Note: the PDK is modified. The flow below ran on ASAP7 with modified .lib files, in which the cells' delays, pin capacitances and power were randomly rescaled. The results are therefore not those of the original ASAP7. The other PDK files (.lef, .gds, wire RC) are unchanged.

## src/rtl/reg_select_sequencer.sv

```systemverilog
// Instruction register, Ra/Rb/Rc index select and C sign extension, plus a small FSM that
// sequences Rb read, Rc read, Ra write. Optional macro SELECT_R0_GUARD_EN suppresses writes to R0.
//
// state | meaning
// IDLE  | manual field select and strobes drive the decoder
// RD_B  | read Rb, wait for ack
// RD_C  | read Rc, wait for ack
// WR_A  | write Ra, wait for ack
// FIN   | one-cycle done pulse, enables off
module reg_select_sequencer #(
   parameter int DATA_W = 32,
   parameter int C_W    = 19
) (
   input  logic              clock,
   input  logic              clear_n,
   input  logic [DATA_W-1:0] ir_in,
   input  logic              ir_load,
   input  logic              gra,
   input  logic              grb,
   input  logic              grc,
   input  logic              r_in,
   input  logic              r_out,
   input  logic              start,
   input  logic              ack,
   output logic [3:0]        sel_idx,
   output logic              rin_en,
   output logic              rout_en,
   output logic              busy,
   output logic              done,
   output logic [DATA_W-1:0] c_sext,
   output logic [DATA_W-1:0] ir_q
`ifdef SELECT_R0_GUARD_EN
   ,
   output logic              r0_guard
`endif
);

   typedef enum logic [2:0] {IDLE, RD_B, RD_C, WR_A, FIN} state_t;

   state_t            state_q, state_d;
   logic [DATA_W-1:0] ir_d;
   logic [3:0]        sel_q, sel_d;
   logic              rin_q, rin_d;
   logic              rout_q, rout_d;
   logic              done_q, done_d;
   logic [3:0]        manual_sel;
   logic              rin_raw;
   logic              idle;

   assign idle = (state_q == IDLE);
   assign ir_d = (ir_load && idle) ? ir_in : ir_q;

   always_ff @(posedge clock or negedge clear_n) begin
      if (!clear_n) begin
         state_q <= IDLE;
         ir_q    <= '0;
         sel_q   <= '0;
         rin_q   <= 1'b0;
         rout_q  <= 1'b0;
         done_q  <= 1'b0;
      end else begin
         state_q <= state_d;
         ir_q    <= ir_d;
         sel_q   <= sel_d;
         rin_q   <= rin_d;
         rout_q  <= rout_d;
         done_q  <= done_d;
      end
   end

   // Step outputs are decoded from the next state and next IR, so a start coinciding
   // with an IR load already uses the new fields in RD_B.
   always_comb begin
      state_d = state_q;
      sel_d   = 4'd0;
      rin_d   = 1'b0;
      rout_d  = 1'b0;
      done_d  = 1'b0;
      case (state_q)
         IDLE:    if (start) state_d = RD_B;
         RD_B:    if (ack)   state_d = RD_C;
         RD_C:    if (ack)   state_d = WR_A;
         WR_A:    if (ack)   state_d = FIN;
         FIN:     state_d = IDLE;
         default: state_d = IDLE;
      endcase
      case (state_d)
         RD_B: begin
            sel_d  = ir_d[22:19];
            rout_d = 1'b1;
         end
         RD_C: begin
            sel_d  = ir_d[18:15];
            rout_d = 1'b1;
         end
         WR_A: begin
            sel_d = ir_d[26:23];
            rin_d = 1'b1;
         end
         FIN:     done_d = 1'b1;
         default: ;
      endcase
   end

   assign manual_sel = ({4{gra}} & ir_q[26:23]) |
                       ({4{grb}} & ir_q[22:19]) |
                       ({4{grc}} & ir_q[18:15]);

   // Manual strobes are masked by clear_n so every output reads 0 while reset is held.
   assign sel_idx = idle ? manual_sel : sel_q;
   assign rin_raw = idle ? (r_in & clear_n) : rin_q;
   assign rout_en = idle ? (r_out & clear_n) : rout_q;
   assign busy    = !idle;
   assign done    = done_q;
   assign c_sext  = {{(DATA_W-C_W){ir_q[C_W-1]}}, ir_q[C_W-1:0]};

`ifdef SELECT_R0_GUARD_EN
   assign r0_guard = rin_raw && (sel_idx == 4'd0);
   assign rin_en   = rin_raw && !((state_q == WR_A) && (sel_idx == 4'd0));
`else
   assign rin_en   = rin_raw;
`endif

endmodule

```

## config.mk

```make
export PLATFORM = asap7
export DESIGN_NAME = reg_select_sequencer
export DESIGN_NICKNAME = d
export VERILOG_FILES = /design/src/rtl/reg_select_sequencer.sv
export SDC_FILE = /design/constraint.sdc
export NUM_CORES = 1
export LEC_CHECK = 0
export BUFFER_PORTS_ARGS = -buffer_cell BUFx2_ASAP7_75t_R
export CAP_MARGIN = 10
export CORE_MARGIN = 2.5
export CORE_UTILIZATION = 41
export CORNER = TC
export CTS_CLUSTER_DIAMETER = 5
export DETAILED_ROUTE_END_ITERATION = 6
export PLACE_DENSITY = 0.71
export SLEW_MARGIN = 30
export SYNTH_ARGS = -nofsm -noshare
export SYNTH_HDL_FRONTEND = slang
export SYNTH_SLANG_ARGS = --single-unit
export TC_NLDM_LIB_FILES = /design/modified/asap7sc7p5t_AO_RVT_TT_nldm_211120.lib /design/modified/asap7sc7p5t_INVBUF_RVT_TT_nldm_220122.lib /design/modified/asap7sc7p5t_OA_RVT_TT_nldm_211120.lib /design/modified/asap7sc7p5t_SIMPLE_RVT_TT_nldm_211120.lib /design/modified/asap7sc7p5t_SEQ_RVT_TT_nldm_220123.lib
```

## constraint.sdc

```tcl
# times in ps, capacitances in fF
create_clock -name clock -period 560 [get_ports clock]
set_input_delay 84 -clock clock [delete_from_list [all_inputs] [get_ports clock]]
set_output_delay 84 -clock clock [all_outputs]
set_load 5 [all_outputs]
```

## asap7_excerpts/config.mk

```make
# Excerpt of asap7/config.mk
# A value set with ?= is a default, which the design's own settings replace.
export DONT_USE_CELLS          = *x1p*_ASAP7* *xp*_ASAP7*
export DONT_USE_CELLS          += SDF* ICG*
export IO_PLACER_H             ?= M4
export IO_PLACER_V             ?= M5
export MIN_ROUTING_LAYER       ?= M2
export MIN_CLK_ROUTING_LAYER   ?= M4
export MAX_ROUTING_LAYER       ?= M7
```

## asap7_excerpts/tech.lef

```lef
# Excerpt of asap7/lef/asap7_tech_1x_201209.lef
LAYER M1
  TYPE ROUTING ;
  DIRECTION VERTICAL ;
  PITCH 0.036 ;
  WIDTH 0.018 ;
END M1
LAYER M2
  TYPE ROUTING ;
  DIRECTION HORIZONTAL ;
  WIDTH 0.018 ;
  PITCH 0.045 0.036 ;
END M2
LAYER M3
  TYPE ROUTING ;
  DIRECTION VERTICAL ;
  PITCH 0.036 ;
  WIDTH 0.018 ;
END M3
LAYER M4
  TYPE ROUTING ;
  DIRECTION HORIZONTAL ;
  PITCH 0.048 ;
  WIDTH 0.024 ;
END M4
LAYER M5
  TYPE ROUTING ;
  DIRECTION VERTICAL ;
  PITCH 0.048 ;
  WIDTH 0.024 ;
END M5
LAYER M6
  TYPE ROUTING ;
  DIRECTION HORIZONTAL ;
  PITCH 0.064 ;
  WIDTH 0.032 ;
END M6
LAYER M7
  TYPE ROUTING ;
  DIRECTION VERTICAL ;
  PITCH 0.064 ;
  WIDTH 0.032 ;
  TYPE ROUTING ;
  DIRECTION VERTICAL ;
END M7
# Excerpt of asap7/lef/asap7sc7p5t_28_R_1x_220121a.lef
SITE asap7sc7p5t
  CLASS CORE ;
  SIZE 0.054 BY 0.270 ;
END asap7sc7p5t
```

## asap7_excerpts/setRC.tcl

```tcl
# Excerpt of asap7/setRC.tcl
# Resistance in kohm and capacitance in fF, per um of wire. Final timing uses extracted values instead.
set_layer_rc -layer M2 -resistance 4.62311E-02 -capacitance 1.84542E-01
set_layer_rc -layer M3 -resistance 3.63251E-02 -capacitance 1.53955E-01
set_layer_rc -layer M4 -resistance 2.03083E-02 -capacitance 1.89434E-01
set_layer_rc -layer M5 -resistance 1.93005E-02 -capacitance 1.71593E-01
set_layer_rc -layer M6 -resistance 1.18619E-02 -capacitance 1.76146E-01
set_layer_rc -layer M7 -resistance 1.25311E-02 -capacitance 1.47030E-01
set_wire_rc -signal -resistance 3.23151E-02 -capacitance 1.73323E-01
set_wire_rc -clock -resistance 5.13971E-02 -capacitance 1.44549E-01
```

## asap7_excerpts/modified/cells.lib

```liberty
/* modified .lib (not the original values) */
/* An excerpt, not the whole library; the values are the modified ones that the flow read. It holds,
   for a selection of cell families, the type with the most instances after synthesis of run 1. It
   also covers part of the worst setup path after synthesis of run 1. Delay tables are given for
   some arcs of that path, cut to the rows and columns near its slews and loads. Further tables are
   examples, with their first few index points only. All files have the units and conditions of the
   first. Everything else is left out. */
/* /design/modified/asap7sc7p5t_AO_RVT_TT_nldm_211120.lib (modified) */
library (asap7sc7p5t_AO_RVT_TT_nldm_211120) {
  delay_model : table_lookup;
  capacitive_load_unit (1,ff);
  leakage_power_unit : "1pW";
  time_unit : "1ps";
  voltage_unit : "1V";
  input_threshold_pct_fall : 50;
  input_threshold_pct_rise : 50;
  nom_voltage : 0.7;
  output_threshold_pct_fall : 50;
  output_threshold_pct_rise : 50;
  slew_lower_threshold_pct_fall : 10;
  slew_lower_threshold_pct_rise : 10;
  slew_upper_threshold_pct_fall : 90;
  slew_upper_threshold_pct_rise : 90;
  lu_table_template (delay_template_7x7_x1) {
    variable_1 : input_net_transition;
    variable_2 : total_output_net_capacitance;
  }
  cell (AO21x1_ASAP7_75t_R) {
    area : 0.08748;
    leakage_power () {
      value : 58.2398;
    }
    pin (Y) {
      direction : output;
      function : "(A1 * A2) + (B)";
      timing () {
        related_pin : "A2";
        timing_sense : positive_unate;
        timing_type : combinational;
        cell_rise (delay_template_7x7_x1) {
          index_1 ("40, 80");
          index_2 ("2.88, 5.76, 11.52");
          values ( \
            "68.5367, 91.3489, 136.261", \
            "79.4678, 102.421, 147.814" \
          );
        }
      }
    }
    pin (A1) {
      direction : input;
      capacitance : 0.594947;
      rise_capacitance : 0.594947;
      fall_capacitance : 0.585803;
    }
    pin (A2) {
      direction : input;
      capacitance : 0.609921;
      rise_capacitance : 0.609921;
      fall_capacitance : 0.609483;
    }
    pin (B) {
      direction : input;
      capacitance : 0.610689;
      rise_capacitance : 0.604026;
      fall_capacitance : 0.610689;
    }
  }
}
/* /design/modified/asap7sc7p5t_INVBUF_RVT_TT_nldm_220122.lib (modified) */
library (asap7sc7p5t_INVBUF_RVT_TT_nldm_211120) {
  lu_table_template (delay_template_7x7_x1) {
    variable_1 : input_net_transition;
    variable_2 : total_output_net_capacitance;
  }
  power_lut_template (power_template_7x7_x1) {
    variable_1 : input_transition_time;
    variable_2 : total_output_net_capacitance;
  }
  cell (BUFx2_ASAP7_75t_R) {
    area : 0.0729;
    leakage_power () {
      value : 73.67;
    }
    pin (Y) {
      direction : output;
      function : "A";
      timing () {
        related_pin : "A";
        timing_sense : positive_unate;
        timing_type : combinational;
        cell_rise (delay_template_7x7_x1) {
          index_1 ("20, 40");
          index_2 ("11.52, 23.04");
          values ( \
            "57.6735, 88.3286", \
            "65.227, 95.8036" \
          );
        }
      }
      internal_power () {
        related_pin : "A";
        rise_power (power_template_7x7_x1) {
          index_1 ("5, 10, 20");
          index_2 ("1.44, 2.88, 5.76");
          values ( \
            "0.229407, 0.240377, 0.250284", \
            "0.224595, 0.234655, 0.245874", \
            "0.214581, 0.221002, 0.228206" \
          );
        }
      }
    }
    pin (A) {
      direction : input;
      capacitance : 0.582364;
      rise_capacitance : 0.582364;
      fall_capacitance : 0.582311;
    }
  }
  cell (INVx1_ASAP7_75t_R) {
    area : 0.04374;
    leakage_power () {
      value : 37.3459;
    }
    pin (Y) {
      direction : output;
      function : "!A";
      timing () {
        related_pin : "A";
        timing_sense : negative_unate;
        timing_type : combinational;
        cell_rise (delay_template_7x7_x1) {
          index_1 ("20, 40");
          index_2 ("0.72, 1.44");
          values ( \
            "13.3322, 17.5589", \
            "18.0434, 23.8034" \
          );
        }
      }
    }
    pin (A) {
      direction : input;
      capacitance : 0.818305;
      rise_capacitance : 0.818305;
      fall_capacitance : 0.817934;
    }
  }
}
/* /design/modified/asap7sc7p5t_OA_RVT_TT_nldm_211120.lib (modified) */
library (asap7sc7p5t_OA_RVT_TT_nldm_211120) {
  lu_table_template (delay_template_7x7_x1) {
    variable_1 : input_net_transition;
    variable_2 : total_output_net_capacitance;
  }
  power_lut_template (power_template_7x7_x1) {
    variable_1 : input_transition_time;
    variable_2 : total_output_net_capacitance;
  }
  cell (OA21x2_ASAP7_75t_R) {
    area : 0.10206;
    leakage_power () {
      value : 136.923;
    }
    pin (Y) {
      direction : output;
      function : "(A1 * B) + (A2 * B)";
      timing () {
        related_pin : "A1";
        timing_sense : positive_unate;
        timing_type : combinational;
        cell_rise (delay_template_7x7_x1) {
          index_1 ("5, 10, 20");
          index_2 ("1.44, 2.88");
          values ( \
            "27.135, 31.8794", \
            "29.0916, 33.8327", \
            "33.3501, 38.0193" \
          );
        }
      }
      internal_power () {
        related_pin : "B";
        when : "(!A1 * A2)";
        rise_power (power_template_7x7_x1) {
          index_1 ("5, 10, 20");
          index_2 ("1.44, 2.88, 5.76");
          values ( \
            "0.142455, 0.149339, 0.156323", \
            "0.139418, 0.146094, 0.153257", \
            "0.135986, 0.139076, 0.146856" \
          );
        }
      }
    }
    pin (A1) {
      direction : input;
      capacitance : 0.52695;
      rise_capacitance : 0.519788;
      fall_capacitance : 0.52695;
    }
    pin (A2) {
      direction : input;
      capacitance : 0.555646;
      rise_capacitance : 0.554728;
      fall_capacitance : 0.555646;
    }
    pin (B) {
      direction : input;
      capacitance : 0.544021;
      rise_capacitance : 0.544021;
      fall_capacitance : 0.536855;
    }
  }
}
/* /design/modified/asap7sc7p5t_SIMPLE_RVT_TT_nldm_211120.lib (modified) */
library (asap7sc7p5t_SIMPLE_RVT_TT_nldm_211120) {
  lu_table_template (delay_template_7x7_x1) {
    variable_1 : input_net_transition;
    variable_2 : total_output_net_capacitance;
  }
  cell (AND2x2_ASAP7_75t_R) {
    area : 0.08748;
    leakage_power () {
      value : 73.3951;
    }
    pin (Y) {
      direction : output;
      function : "(A * B)";
    }
    pin (A) {
      direction : input;
      capacitance : 0.628324;
      rise_capacitance : 0.628324;
      fall_capacitance : 0.611134;
    }
    pin (B) {
      direction : input;
      capacitance : 0.684219;
      rise_capacitance : 0.683832;
      fall_capacitance : 0.684219;
    }
  }
  cell (AND3x4_ASAP7_75t_R) {
    area : 0.20412;
    pin (Y) {
      direction : output;
      function : "(A * B * C)";
      timing () {
        related_pin : "A";
        timing_sense : positive_unate;
        timing_type : combinational;
        cell_fall (delay_template_7x7_x1) {
          index_1 ("80, 160");
          index_2 ("2.88, 5.76");
          values ( \
            "89.1621, 96.2913", \
            "117.88, 126.049" \
          );
        }
      }
    }
    pin (A) {
      direction : input;
      capacitance : 1.29338;
      rise_capacitance : 1.29154;
      fall_capacitance : 1.29338;
    }
    pin (B) {
      direction : input;
      capacitance : 1.2387;
      rise_capacitance : 1.2387;
      fall_capacitance : 1.19128;
    }
    pin (C) {
      direction : input;
      capacitance : 1.28023;
      rise_capacitance : 1.28023;
      fall_capacitance : 1.23144;
    }
  }
  cell (NAND2x1_ASAP7_75t_R) {
    area : 0.08748;
    leakage_power () {
      value : 77.5502;
    }
    pin (Y) {
      direction : output;
      function : "(!A) + (!B)";
      timing () {
        related_pin : "A";
        timing_sense : negative_unate;
        timing_type : combinational;
        cell_rise (delay_template_7x7_x1) {
          index_1 ("5, 10, 20");
          index_2 ("0.72, 1.44");
          values ( \
            "18.4712, 23.7475", \
            "21.5246, 26.9741", \
            "28.0362, 33.383" \
          );
        }
      }
    }
    pin (A) {
      direction : input;
      capacitance : 0.990183;
      rise_capacitance : 0.990183;
      fall_capacitance : 0.953971;
    }
    pin (B) {
      direction : input;
      capacitance : 0.990331;
      rise_capacitance : 0.988843;
      fall_capacitance : 0.990331;
    }
  }
  cell (NOR2x1_ASAP7_75t_R) {
    area : 0.08748;
    leakage_power () {
      value : 35.287;
    }
    pin (Y) {
      direction : output;
      function : "(!A * !B)";
      timing () {
        related_pin : "A";
        timing_sense : negative_unate;
        timing_type : combinational;
        cell_rise (delay_template_7x7_x1) {
          index_1 ("5, 10");
          index_2 ("0.72, 1.44");
          values ( \
            "16.4282, 21.3944", \
            "19.0897, 24.0951" \
          );
        }
      }
    }
    pin (A) {
      direction : input;
      capacitance : 0.951292;
      rise_capacitance : 0.915556;
      fall_capacitance : 0.951292;
    }
    pin (B) {
      direction : input;
      capacitance : 0.966321;
      rise_capacitance : 0.966321;
      fall_capacitance : 0.963974;
    }
  }
  cell (OR2x2_ASAP7_75t_R) {
    area : 0.08748;
    leakage_power () {
      value : 73.5911;
    }
    pin (Y) {
      direction : output;
      function : "(A) + (B)";
      timing () {
        related_pin : "A";
        timing_sense : positive_unate;
        timing_type : combinational;
        cell_rise (delay_template_7x7_x1) {
          index_1 ("5, 10");
          index_2 ("1.44, 2.88");
          values ( \
            "36.6326, 43.3123", \
            "40.1255, 46.8367" \
          );
        }
      }
    }
    pin (A) {
      direction : input;
      capacitance : 0.719538;
      rise_capacitance : 0.70355;
      fall_capacitance : 0.719538;
    }
    pin (B) {
      direction : input;
      capacitance : 0.739485;
      rise_capacitance : 0.739485;
      fall_capacitance : 0.737774;
    }
  }
  cell (TIEHIx1_ASAP7_75t_R) {
    area : 0.04374;
    leakage_power () {
      value : 0.359502;
    }
    pin (H) {
      direction : output;
      function : "1";
    }
  }
  cell (XNOR2x2_ASAP7_75t_R) {
    area : 0.16038;
    leakage_power () {
      value : 120.634;
    }
    pin (Y) {
      direction : output;
      function : "(A * B) + (!A * !B)";
      timing () {
        related_pin : "A";
        timing_sense : positive_unate;
        timing_type : combinational;
        when : "B";
        cell_rise (delay_template_7x7_x1) {
          index_1 ("5, 10");
          index_2 ("1.44, 2.88, 5.76");
          values ( \
            "34.1865, 39.956, 49.8639", \
            "35.989, 41.7577, 51.6676" \
          );
        }
      }
    }
    pin (A) {
      direction : input;
      capacitance : 0.953202;
      rise_capacitance : 0.949025;
      fall_capacitance : 0.953202;
    }
    pin (B) {
      direction : input;
      capacitance : 0.921541;
      rise_capacitance : 0.921541;
      fall_capacitance : 0.819055;
    }
  }
}
/* /design/modified/asap7sc7p5t_SEQ_RVT_TT_nldm_220123.lib (modified) */
library (asap7sc7p5t_SEQ_RVT_TT_nldm_220123) {
  lu_table_template (delay_template_7x7) {
    variable_1 : input_net_transition;
    variable_2 : total_output_net_capacitance;
  }
  power_lut_template (passive_power_template_7x1) {
    variable_1 : input_transition_time;
  }
  cell (DFFASRHQNx1_ASAP7_75t_R) {
    area : 0.37908;
    leakage_power () {
      value : 152.934;
    }
    pin (QN) {
      direction : output;
      function : "IQN";
      timing () {
        related_pin : "CLK";
        timing_sense : non_unate;
        timing_type : rising_edge;
        cell_fall (delay_template_7x7) {
          index_1 ("5, 10");
          index_2 ("2.88, 5.76");
          values ( \
            "113.595, 136.291", \
            "116.518, 139.213" \
          );
        }
      }
    }
    pin (CLK) {
      direction : input;
      capacitance : 0.624914;
      rise_capacitance : 0.624914;
      fall_capacitance : 0.62248;
      internal_power () {
        when : "(!D * !RESETN * !SETN * !QN)";
        rise_power (passive_power_template_7x1) {
          index_1 ("5, 10, 20");
          values ( \
            "0.253663, 0.250903, 0.246267" \
          );
        }
      }
    }
    pin (D) {
      direction : input;
      capacitance : 0.758267;
      rise_capacitance : 0.758267;
      fall_capacitance : 0.754319;
    }
    pin (RESETN) {
      direction : input;
      capacitance : 0.998717;
      rise_capacitance : 0.998717;
      fall_capacitance : 0.995387;
    }
    pin (SETN) {
      direction : input;
      capacitance : 1.45726;
      rise_capacitance : 1.45427;
      fall_capacitance : 1.45726;
    }
    ff (IQN,IQNN) {
      clear : "!SETN";
      clocked_on : "CLK";
      next_state : "!D";
      preset : "!RESETN";
    }
  }
}
```

(results with the modified .lib)
# The excerpt's cells in the synthesized netlist of run 1
synth_cell_usage:
  columns: ["cell_type", "count", "area_um2"]
  rows:
  - ["DFFASRHQNx1", 41, 15.542]
  - ["INVx1", 39, 1.706]
  - ["BUFx2", 35, 2.552]
  - ["OA21x2", 20, 2.041]
  - ["AND2x2", 20, 1.750]
  - ["AO21x1", 19, 1.662]
  - ["OR2x2", 16, 1.400]
  - ["NAND2x1", 4, 0.350]
  - ["NOR2x1", 2, 0.175]
  - ["AND3x4", 1, 0.204]
  - ["XNOR2x2", 1, 0.160]
  - ["TIEHIx1", 1, 0.044]
  - ["types not in the excerpt (12)", 30, 3.849]
  - ["total", 229, 31.434]

# Cell delays on the worst setup path before layout of run 1
# OpenSTA, ideal clock, no wires.
synth_launch:
  kind: "reg-to-output"
  launch_clock_arrival_ps: 0.0
synth_path_arcs:
  columns: ["cell_type", "arc", "edges", "input_transition_ps", "load_fF", "cell_delay_ps", "out_arrival_ps"]
  rows:
  - ["DFFASRHQNx1", "CLK to QN", "rise to fall", 0.0, 4.91, 126.6, 126.6]
  - ["AND3x4", "A to Y", "fall to fall", 86.2, 4.26, 94.9, 221.5]
  - ["INVx1", "A to Y", "fall to rise", 31.5, 1.19, 19.4, 240.9]
  - ["BUFx2", "A to Y", "rise to rise", 22.0, 11.64, 58.8, 299.7]
  - ["AO21x1", "A2 to Y", "rise to rise", 72.8, 5.00, 94.4, 394.0]
synth_path_end:
  t_arrival_ps: 394.0
  required_time_ps: 476.0
  path_slack_ps: 82.0

(results with the modified .lib)
==> flow_summary.toml, run 1 <==
[run_status]
status = "completed"

[synthesis]
syn_area_per_cell_um2 = 0.137
netlist_area_um2 = 31.4
synth_top_cell_by_area = "DFFASRHQNx1"
yosysSeqAreaShare_pct = 49.4
synth.top_cell.area_share_pct = 49.4
yosys.cell_count.top_type = "DFFASRHQNx1"
yosysWarningCount = 1
ys_ff_latch = 41
synth_cells = 229
synth_cell_types = 24
synth_common_cells = "41 x DFFASRHQNx1, 39 x INVx1, 35 x BUFx2"
synthTopCellsByArea = "DFFASRHQNx1 49%, BUFx2 8.1%, OA21x2 6.5%"
synthArstFlopShare_pct = 100
synth_flop_cell = "DFFASRHQNx1"

[clock_network]
clk-insertion-delay-late_ps = 78
cts_buffer_depth = 2
cts_tree = "built"
numCtsBuffers = 5
cts_root_buf = "BUFx2"
clk_pin_slew_worst_paths_ps = 57
cts.sinks = 41
htreeDepth = 2

[routing]
wirelength_um = 864
wire_per_inst_um = 2.06
vias_per_cell = 5.66
drc_errors = 0
drt_iter0_drc = 68
first_pass_iters = 4
vias = 2377
detail-route-antenna-nets = 0

[global_routing]
grt_max_degree = 27
gr-total-overflow = 0
use_m2_pct = 9.54
grt_pass1_wl_mm = 1.31
busiest_layer = "M2"
grtUsagem4_pct = 4.08
gr-usage-m3_pct = 9.47
grt_pass1_vias = 2391
track_usage_pct = 5.51

[timing]
fin_crit_sh_pct = 94.1
min_period_ps = 527
fin_skew_ps = 7.06
worst_pin_slew_ps = 136
drv_slew = 0
rsz0062_at_grt = "false"
setup_viol = 0
setup-tns-final_ps = 0
fmax_ghz = 1.90
finalHoldViolations = 0
whs_ps = 10.8
relSlewSlack_pct = 57.6

[critical_path]
ff2ff_path_depth = 5
path_delay_family = "compound AO/OA/AOI/OAI gates"
arrival_ps = 443
slowest_stage = "AO222x2"
rr_endpoint = "sel_q[0]"
ff2ff_setup_slack_ps = 56
cp-end-kind = "output port"
crit_type = "reg2out"
crit_required_ps = 476
critPathLaunchType = "register"
reg2reg_from = "state_q[0]"
slowest_delay_ps = 120
crit_fanout = 17
critPathBufInv = 2
crit_chain = "INVx1 -> AO222x2 -> OA21x2 -> BUFx2"

[cells_and_area]
drive_gt1_share_pct = 57.0
fill_cells = 431
syn_to_final_growth_pct = 31.9
fin_nets = 400
n_antenna_cell = 0
design_area_um2 = 41.5

[floorplan]
io-pin-count = 114
die_w_um = 13.8
dieArea_um2 = 189
die_h_um = 13.8
rows = 31
start_util_pct = 43.2
core_area_um2 = 72.8

[placement]
hpwl_um = 737
placed_area_um2 = 40.5
place.gp.congestion = 0.568
numPortBuffers = 113

[min_path]
min_path_type = "in2async"

[pwr]
power.density_nw_per_um2 = 16600
peakVddDrop_mv = 3.86
p_leak_uw = 0.0159

[run]
cap_violations = 0
worst reg2reg max path, stage delays in order, from the launching register on:
cell and delay [ps]:
DFFASRHQNx1 127, BUFx3 46, AND4x2 118, AND2x2 73
AO21x2 42, AO221x2 69
stage by stage:
stage	utilization, %	std cells	setup slack (ps)	power, uW
2_1_floorplan	-	269	82.0	543
3_3_place_gp	55.7	409	49.7	635
3_5_place_dp	55.7	409	46.6	638
4_1_cts	57.0	420	10.7	696
5_1_grt	57.0	420	10.7	716
6_report	57.0	420	33.0	688
state kept, by name, indices dropped and copies added (netlist names):
name and count:
rout_q 1, sel_q 4, rin_q 1, ir_q 32
done 1, state_q 2
logic make-up after synthesis:
logic type / share of synthesized area [%]
buffers and inverters: 15.8
AO/OA/AOI/OAI: 18.6
AND/OR/NAND/NOR: 15.5
flip-flops: 49.4
XOR/XNOR: 0.510
other: 0.139
placed cells by master, fill, tap and decap left out, types with 2 or more instances in the layout:
cell,Yosys,layout
BUFx2,35,119
DFFASRHQNx1,41,41
TIEHIx1,1,41
INVx1,39,38
OA21x2,20,20
AND2x2,20,20
AO21x1,19,19
OR2x2,16,16
BUFx3,3,9
AND3x1,6,6
OA211x2,5,5
AO222x2,4,4
NAND2x1,4,4
NOR2x1,2,2
AND4x1,2,2
AO211x2,2,2
power breakdown:
group          switching (uW)  internal [uW]  total (uW)
clock network            32.6           22.4        54.9
logic                     278            201         479
registers                16.1            138         154
total                     327            362         688
layer usage:
layer	routed length, um	vias up
M7	0	-
M3	355	180
M5	108	0
M6	0	0
M4	131	82
M2	268	1205
M1	-	910
cell type report:
| cell class | instances | area, um^2 | area share (%) |
|---|---|---|---|
| Sequential cell | 41 | 15.5 | 37.5 |
| Timing Repair Buffer | 123 | 9.10 | 21.9 |
| Multi-Input combinational cell | 107 | 10.9 | 26.3 |
| Tap cell | 62 | 1.81 | 4.36 |
| Inverter | 39 | 1.72 | 4.15 |
| Clock buffer | 7 | 0.612 | 1.48 |
| Tie cell | 41 | 1.79 | 4.32 |
worst max-delay path by stage:
stage | from | to | slack [ps] | cells past startpoint
final | ir_q[18] | sel_idx[3] | 33 | 4
after global routing | ir_q[18] | sel_idx[3] | 11 | 4
after CTS | done | rin_en | 11 | 4
after detailed placement | state_q[0] | sel_q[0] | 47 | 4
after global placement | state_q[0] | sel_q[0] | 50 | 4
after floorplan | state_q[1] | rin_en | 82 | 4
repair_timing:
action,CTS,global route
resized for setup,0,1
setup buffers,3,0
setup endpoints to repair,7,6
hold endpoints to repair,15,0
hold buffers,1,0
No activity file was read; power rests on OpenSTA's default activity.
==> run 2, diff against run 1 <==
--- a/config.mk
+++ b/config.mk
@@ -8,11 +8,11 @@
 export BUFFER_PORTS_ARGS = -buffer_cell BUFx2_ASAP7_75t_R
 export CAP_MARGIN = 10
 export CORE_MARGIN = 2.5
-export CORE_UTILIZATION = 41
+export CORE_UTILIZATION = 48
 export CORNER = TC
 export CTS_CLUSTER_DIAMETER = 5
 export DETAILED_ROUTE_END_ITERATION = 6
-export PLACE_DENSITY = 0.71
+export PLACE_DENSITY = 0.81
 export SLEW_MARGIN = 30
 export SYNTH_ARGS = -nofsm -noshare
 export SYNTH_HDL_FRONTEND = slang
(results with the modified .lib)
==> run 2 against run 1 <==
Compared with the run above: final cell count shrank 0.71%; clock skew shrank 1.9 ps; via count is essentially flat; sequential power is essentially flat; total power shrank 1.3%; combinational power is essentially flat; non-clock buffer count grew 2; final area grew 0.53%; first-iteration DRC count grew 18%.
==> flow_summary.toml, run 2 (synthesis gave the netlist of run 1 again) <==
[cells_and_area]
multiInputGateArea_um2 = 10.9
final_common_cell = "BUFx2"
fill_cells = 369
seq_area_um2 = 15.5
mostFrequentLayoutCells = "119 x BUFx2, 41 x DFFASRHQNx1, 41 x TIEHIx1, 38 x INVx1"
drive_gt1_share_pct = 57.1
fin_nets = 402
largestRegisters = "ir_q x32, sel_q x4, state_q x2"
syn_to_final_growth_pct = 32.6
n_antenna_cell = 0
largest_reg_flops = 32
final_util_pct = 66.2
top_register = "ir_q"

[min_path]
min_path_type = "in2reg"
hold_path_depth = 2
min_from = "ir_in[0]"
min_to = "ir_q[0]"

[critical_path]
slowest_stage = "AO222x2"
crit_type = "reg2out"
crit_chain = "INVx1 -> AO222x2 -> OA21x2 -> BUFx2"
cp-end-kind = "output port"
slowest_delay_ps = 120
critPathBufInv = 2
ff2ff_setup_slack_ps = 65
critPathLaunchType = "register"
ff2ff_path_depth = 5
crit_fanout = 17
arrival_ps = 443
path_delay_family = "compound AO/OA/AOI/OAI gates"
rr_endpoint = "sel_q[0]"
reg2reg_from = "state_q[0]"
crit_required_ps = 476

[clock_network]
cts_tree = "built"
clk-insertion-delay-late_ps = 75
numCtsBuffers = 5
cts_root_buf = "BUFx2"
cts_buffer_depth = 2
htreeDepth = 2
cts.sinks = 41
clk_pin_slew_worst_paths_ps = 57

[pwr]
peakVddDrop_mv = 3.36
p_leak_uw = 0.0162
power.density_nw_per_um2 = 16300

[timing]
worst_pin_slew_ps = 122
fmax_ghz = 1.90
fin_skew_ps = 5.15
setup_viol = 0
finalHoldViolations = 0
fin_crit_sh_pct = 94.1
min_period_ps = 527
fin_ws_ps = 33.1
setup-tns-final_ps = 0
whs_ps = 15.2
drv_slew = 0
relSlewSlack_pct = 61.8
rsz0062_at_grt = "false"

[floorplan]
rows = 29
core_area_um2 = 63.0
dieArea_um2 = 171
io-pin-count = 114
start_util_pct = 49.9
die_w_um = 13.1
die_h_um = 13.1

[routing]
wirelength_um = 852
drt_iter0_drc = 80
detail-route-antenna-nets = 0
wl_m2_um = 231
wl_m4_um = 146
drc_errors = 0
vias = 2378
routed-wl-m3_um = 381
wire_per_inst_um = 2.04
vias_per_cell = 5.70
first_pass_iters = 4

[placement]
pre_cts_ws_ps = 46.0
numPortBuffers = 113
hpwl_um = 729
place.gp.congestion = 0.546

[global_routing]
track_usage_pct = 5.88
gr-total-overflow = 0
grt_pass1_vias = 2288
grt_pass1_wl_mm = 1.24
grt_max_degree = 42

[run_status]
status = "completed"

[run]
cap_violations = 0
## run 2: cell count changes in the layout (fill, tap and decap cells not counted)
cell / delta
BUFx6f: -1
BUFx12f: +2
INVx2: +1
BUFx4: -1
## run 2: cell type report
cell class / count / share of cell area, %
multi-input cells: 107 / 26.1
flip-flops and latches: 41 / 37.3
inverters: 39 / 4.13
clock inverters: 1 / 0.140
clock buffers: 5 / 0.874
well taps: 58 / 4.06
repair buffers: 125 / 23.1
tie cells: 41 / 4.30
## run 2: through the flow
step / power, uW / std cells / instance area (um^2)
after floorplan: 543 / 269 / 33.2
after CTS: 685 / 414 / 41.1
after detailed placement: 638 / 405 / 40.4
final: 680 / 417 / 41.7
after global routing: 705 / 417 / 41.7
after global placement: 633 / 405 / 40.4
## run 2: how the worst max path moves through the flow
stage / slack [ps] / to / cells after the start / from
final: 33 / sel_idx[3] / 4 / ir_q[18]
after global routing: 14 / sel_idx[3] / 4 / ir_q[18]
after CTS: 16 / rout_en / 4 / done
after detailed placement: 46 / sel_q[0] / 4 / state_q[0]
after global placement: 51 / sel_q[0] / 4 / state_q[0]
after floorplan: 82 / rin_en / 4 / state_q[1]
## run 2: routing by layer
| metal | share of wire [%] | GRT usage, % | vias to the layer above |
|---|---|---|---|
| M4 | 17 | 4.39 | 66 |
| M2 | 27 | 9.98 | 1215 |
| M3 | 45 | 11.0 | 184 |
| M1 | - | - | 913 |
| M6 | 0 | 0 | 0 |
| M7 | 0 | 0 | - |
| M5 | 11 | 3.87 | 0 |
## run 2: repair_timing
action	4_1_cts	5_1_grt
resized for setup	0	1
setup buffers	3	0
endpoints found under the setup margin	6	1
hold buffers	0	1
gates cloned	0	0
hold endpoints to repair	0	5
## run 2: worst reg2reg max path: cells and delay by family, from the launching register on
| kind | cells | stage delay, ps |
|---|---|---|
| buffers and inverters | 1 | 46 |
| and+or+nand+nor | 2 | 191 |
| DFF | 1 | 122 |
| AOI/OAI and AO/OA | 2 | 110 |
## run 2: power by group
group          switching (uW)  leakage, uW  total (uW)  internal, uW
clock                    31.2     0.000222        43.7          12.5
sequential               16.4      0.00381         155           138
combinational             279       0.0121         482           203
total                     327       0.0162         680           353
==> run 3, diff against run 2 <==
--- a/config.mk
+++ b/config.mk
@@ -7,6 +7,7 @@
 export LEC_CHECK = 0
 export BUFFER_PORTS_ARGS = -buffer_cell BUFx2_ASAP7_75t_R
 export CAP_MARGIN = 10
+export CORE_ASPECT_RATIO = 1.25
 export CORE_MARGIN = 2.5
 export CORE_UTILIZATION = 48
 export CORNER = TC
(results with the modified .lib)
==> run 3 against run 2 <==
Compared with the run above: final area rose by 1.0%; flip-flop and latch count did not move; largest cell class unchanged; die area rose by 0.30%; final cell count rose by 1.7%; sequential power barely moved; via count fell by 2.6%; first-iteration DRC count fell by 78%.
==> flow_summary.toml, run 3 (synthesis gave the netlist of run 1 again) <==
[pwr]
power.total_uw = 714
p_leak_uw = 0.0164
power.density_nw_per_um2 = 17000
peakVddDrop_mv = 3.34

[cells_and_area]
final_common_cell = "BUFx2"
fill_cells = 382
multiInputGateArea_um2 = 10.9
largestRegisters = "ir_q x32, sel_q x4, state_q x2"
syn_to_final_growth_pct = 34.0
design_area_um2 = 42.1
fin_nets = 401
drive_gt1_share_pct = 57.2
seq_area_um2 = 15.5
top_register = "ir_q"
largest_reg_flops = 32
mostFrequentLayoutCells = "120 x BUFx2, 41 x DFFASRHQNx1, 41 x TIEHIx1, 38 x INVx1"
n_antenna_cell = 0

[critical_path]
arrival_ps = 455
ff2ff_setup_slack_ps = 32
reg2reg_from = "done"
crit_type = "reg2out"
rr_endpoint = "sel_q[0]"
crit_required_ps = 476
critPathLaunchType = "register"
ff2ff_path_depth = 5
cp-end-kind = "output port"
crit_fanout = 6

[global_routing]
grt_max_degree = 41
grt_pass1_vias = 2420
grt_pass1_wl_mm = 1.23
gr-total-overflow = 0
track_usage_pct = 5.78

[floorplan]
io-pin-count = 114
dieArea_um2 = 172
rows = 32
start_util_pct = 50.7
core_area_um2 = 62.1
die_h_um = 14.0
die_w_um = 12.2

[routing]
vias = 2316
drc_errors = 0
wirelength_um = 816
routed-wl-m3_um = 323
vias_per_cell = 5.46
detail-route-antenna-nets = 0
first_pass_iters = 4
wl_m4_um = 171
wl_m2_um = 252
wire_per_inst_um = 1.92
drt_iter0_drc = 18

[timing]
fin_ws_ps = 21.2
min_period_ps = 539
relSlewSlack_pct = 35.4
drv_slew = 0
setup-tns-final_ps = 0
finalHoldViolations = 0
rsz0062_at_grt = "false"
worst_pin_slew_ps = 207
fin_skew_ps = 8.53
setup_viol = 0
fmax_ghz = 1.86
fin_crit_sh_pct = 96.2

[clock_network]
cts.sinks = 41
htreeDepth = 2
cts_root_buf = "BUFx2"
cts_tree = "built"
numCtsBuffers = 5
clk-insertion-delay-late_ps = 81
clk_pin_slew_worst_paths_ps = 65
cts_buffer_depth = 2

[placement]
placed_area_um2 = 40.7
pre_cts_ws_ps = 42.9
place.gp.congestion = 0.523
numPortBuffers = 113
hpwl_um = 706

[run]
cap_violations = 0

[min_path]
min_path_type = "in2reg"
min_to = "ir_q[25]"
hold_path_depth = 2
min_from = "ir_in[25]"

[run_status]
status = "completed"
==> run 3: cell types whose count changed in the layout (fill, tap and decap cells not counted), sizes merged <==
cell / previous run / this run
BUF: 130 / 131
==> run 3: per-layer routing <==
metal,vias to the layer above,part of all wire [%],track usage [%]
M4,45,21,6.70
M1,913,-,-
M6,0,0,0
M5,0,8.3,2.98
M3,162,40,10.1
M2,1196,31,9.24
M7,-,0,0
==> run 3: cell type report <==
cell class              instances  share of cell area [%]
flip-flops and latches         41                    36.9
inverters                      39                    4.12
clock buffers                   7                    2.39
repair buffers                124                    21.9
tie cells                      41                    4.26
multi-input cells             107                    25.9
well taps                      64                    4.43
clock inverters                 1                   0.138
==> run 3: power breakdown <==
part / switching [uW] / total (uW) / internal, uW
combinational: 276 / 480 / 204
clock: 35.9 / 80.2 / 44.3
sequential: 15.7 / 154 / 138
==> run 3: worst max-delay path by stage <==
stage	startpoint	slack (ps)	endpoint	cells after the start
floorplan	state_q[1]	82	rin_en	4
global placement	done	53	sel_q[0]	4
detailed placement	done	43	sel_q[0]	4
CTS	state_q[0]	10	sel_idx[1]	6
global route	state_q[0]	3	rin_en	5
finish	state_q[0]	21	rin_en	5
==> run 3: worst max-delay path, stage by stage (launching register included) <==
cell and delay (ps):
DFFASRHQNx1 125, BUFx3 49, AND3x4 64, AND3x1 46, AO21x1 46, BUFx2 41
==> run 3: timing repair <==
item	CTS	global route
pin swaps	0	1
setup endpoints to repair	7	6
hold endpoints to repair	1	0
gates resized for setup	1	1
setup buffers	1	1
hold buffers	2	0
==> run 3: per-stage QoR <==
| step | hold WS (ps) | utilization [%] | instances |
|---|---|---|---|
| 3_5_place_dp | 67.2 | 65.6 | 412 |
| 2_1_floorplan | 48.2 | - | 269 |
| 6_report | 7.53 | 67.9 | 424 |
| 5_1_grt | 1.64 | 67.9 | 424 |
| 4_1_cts | 5.63 | 67.7 | 423 |
| 3_3_place_gp | 67.0 | 65.6 | 412 |
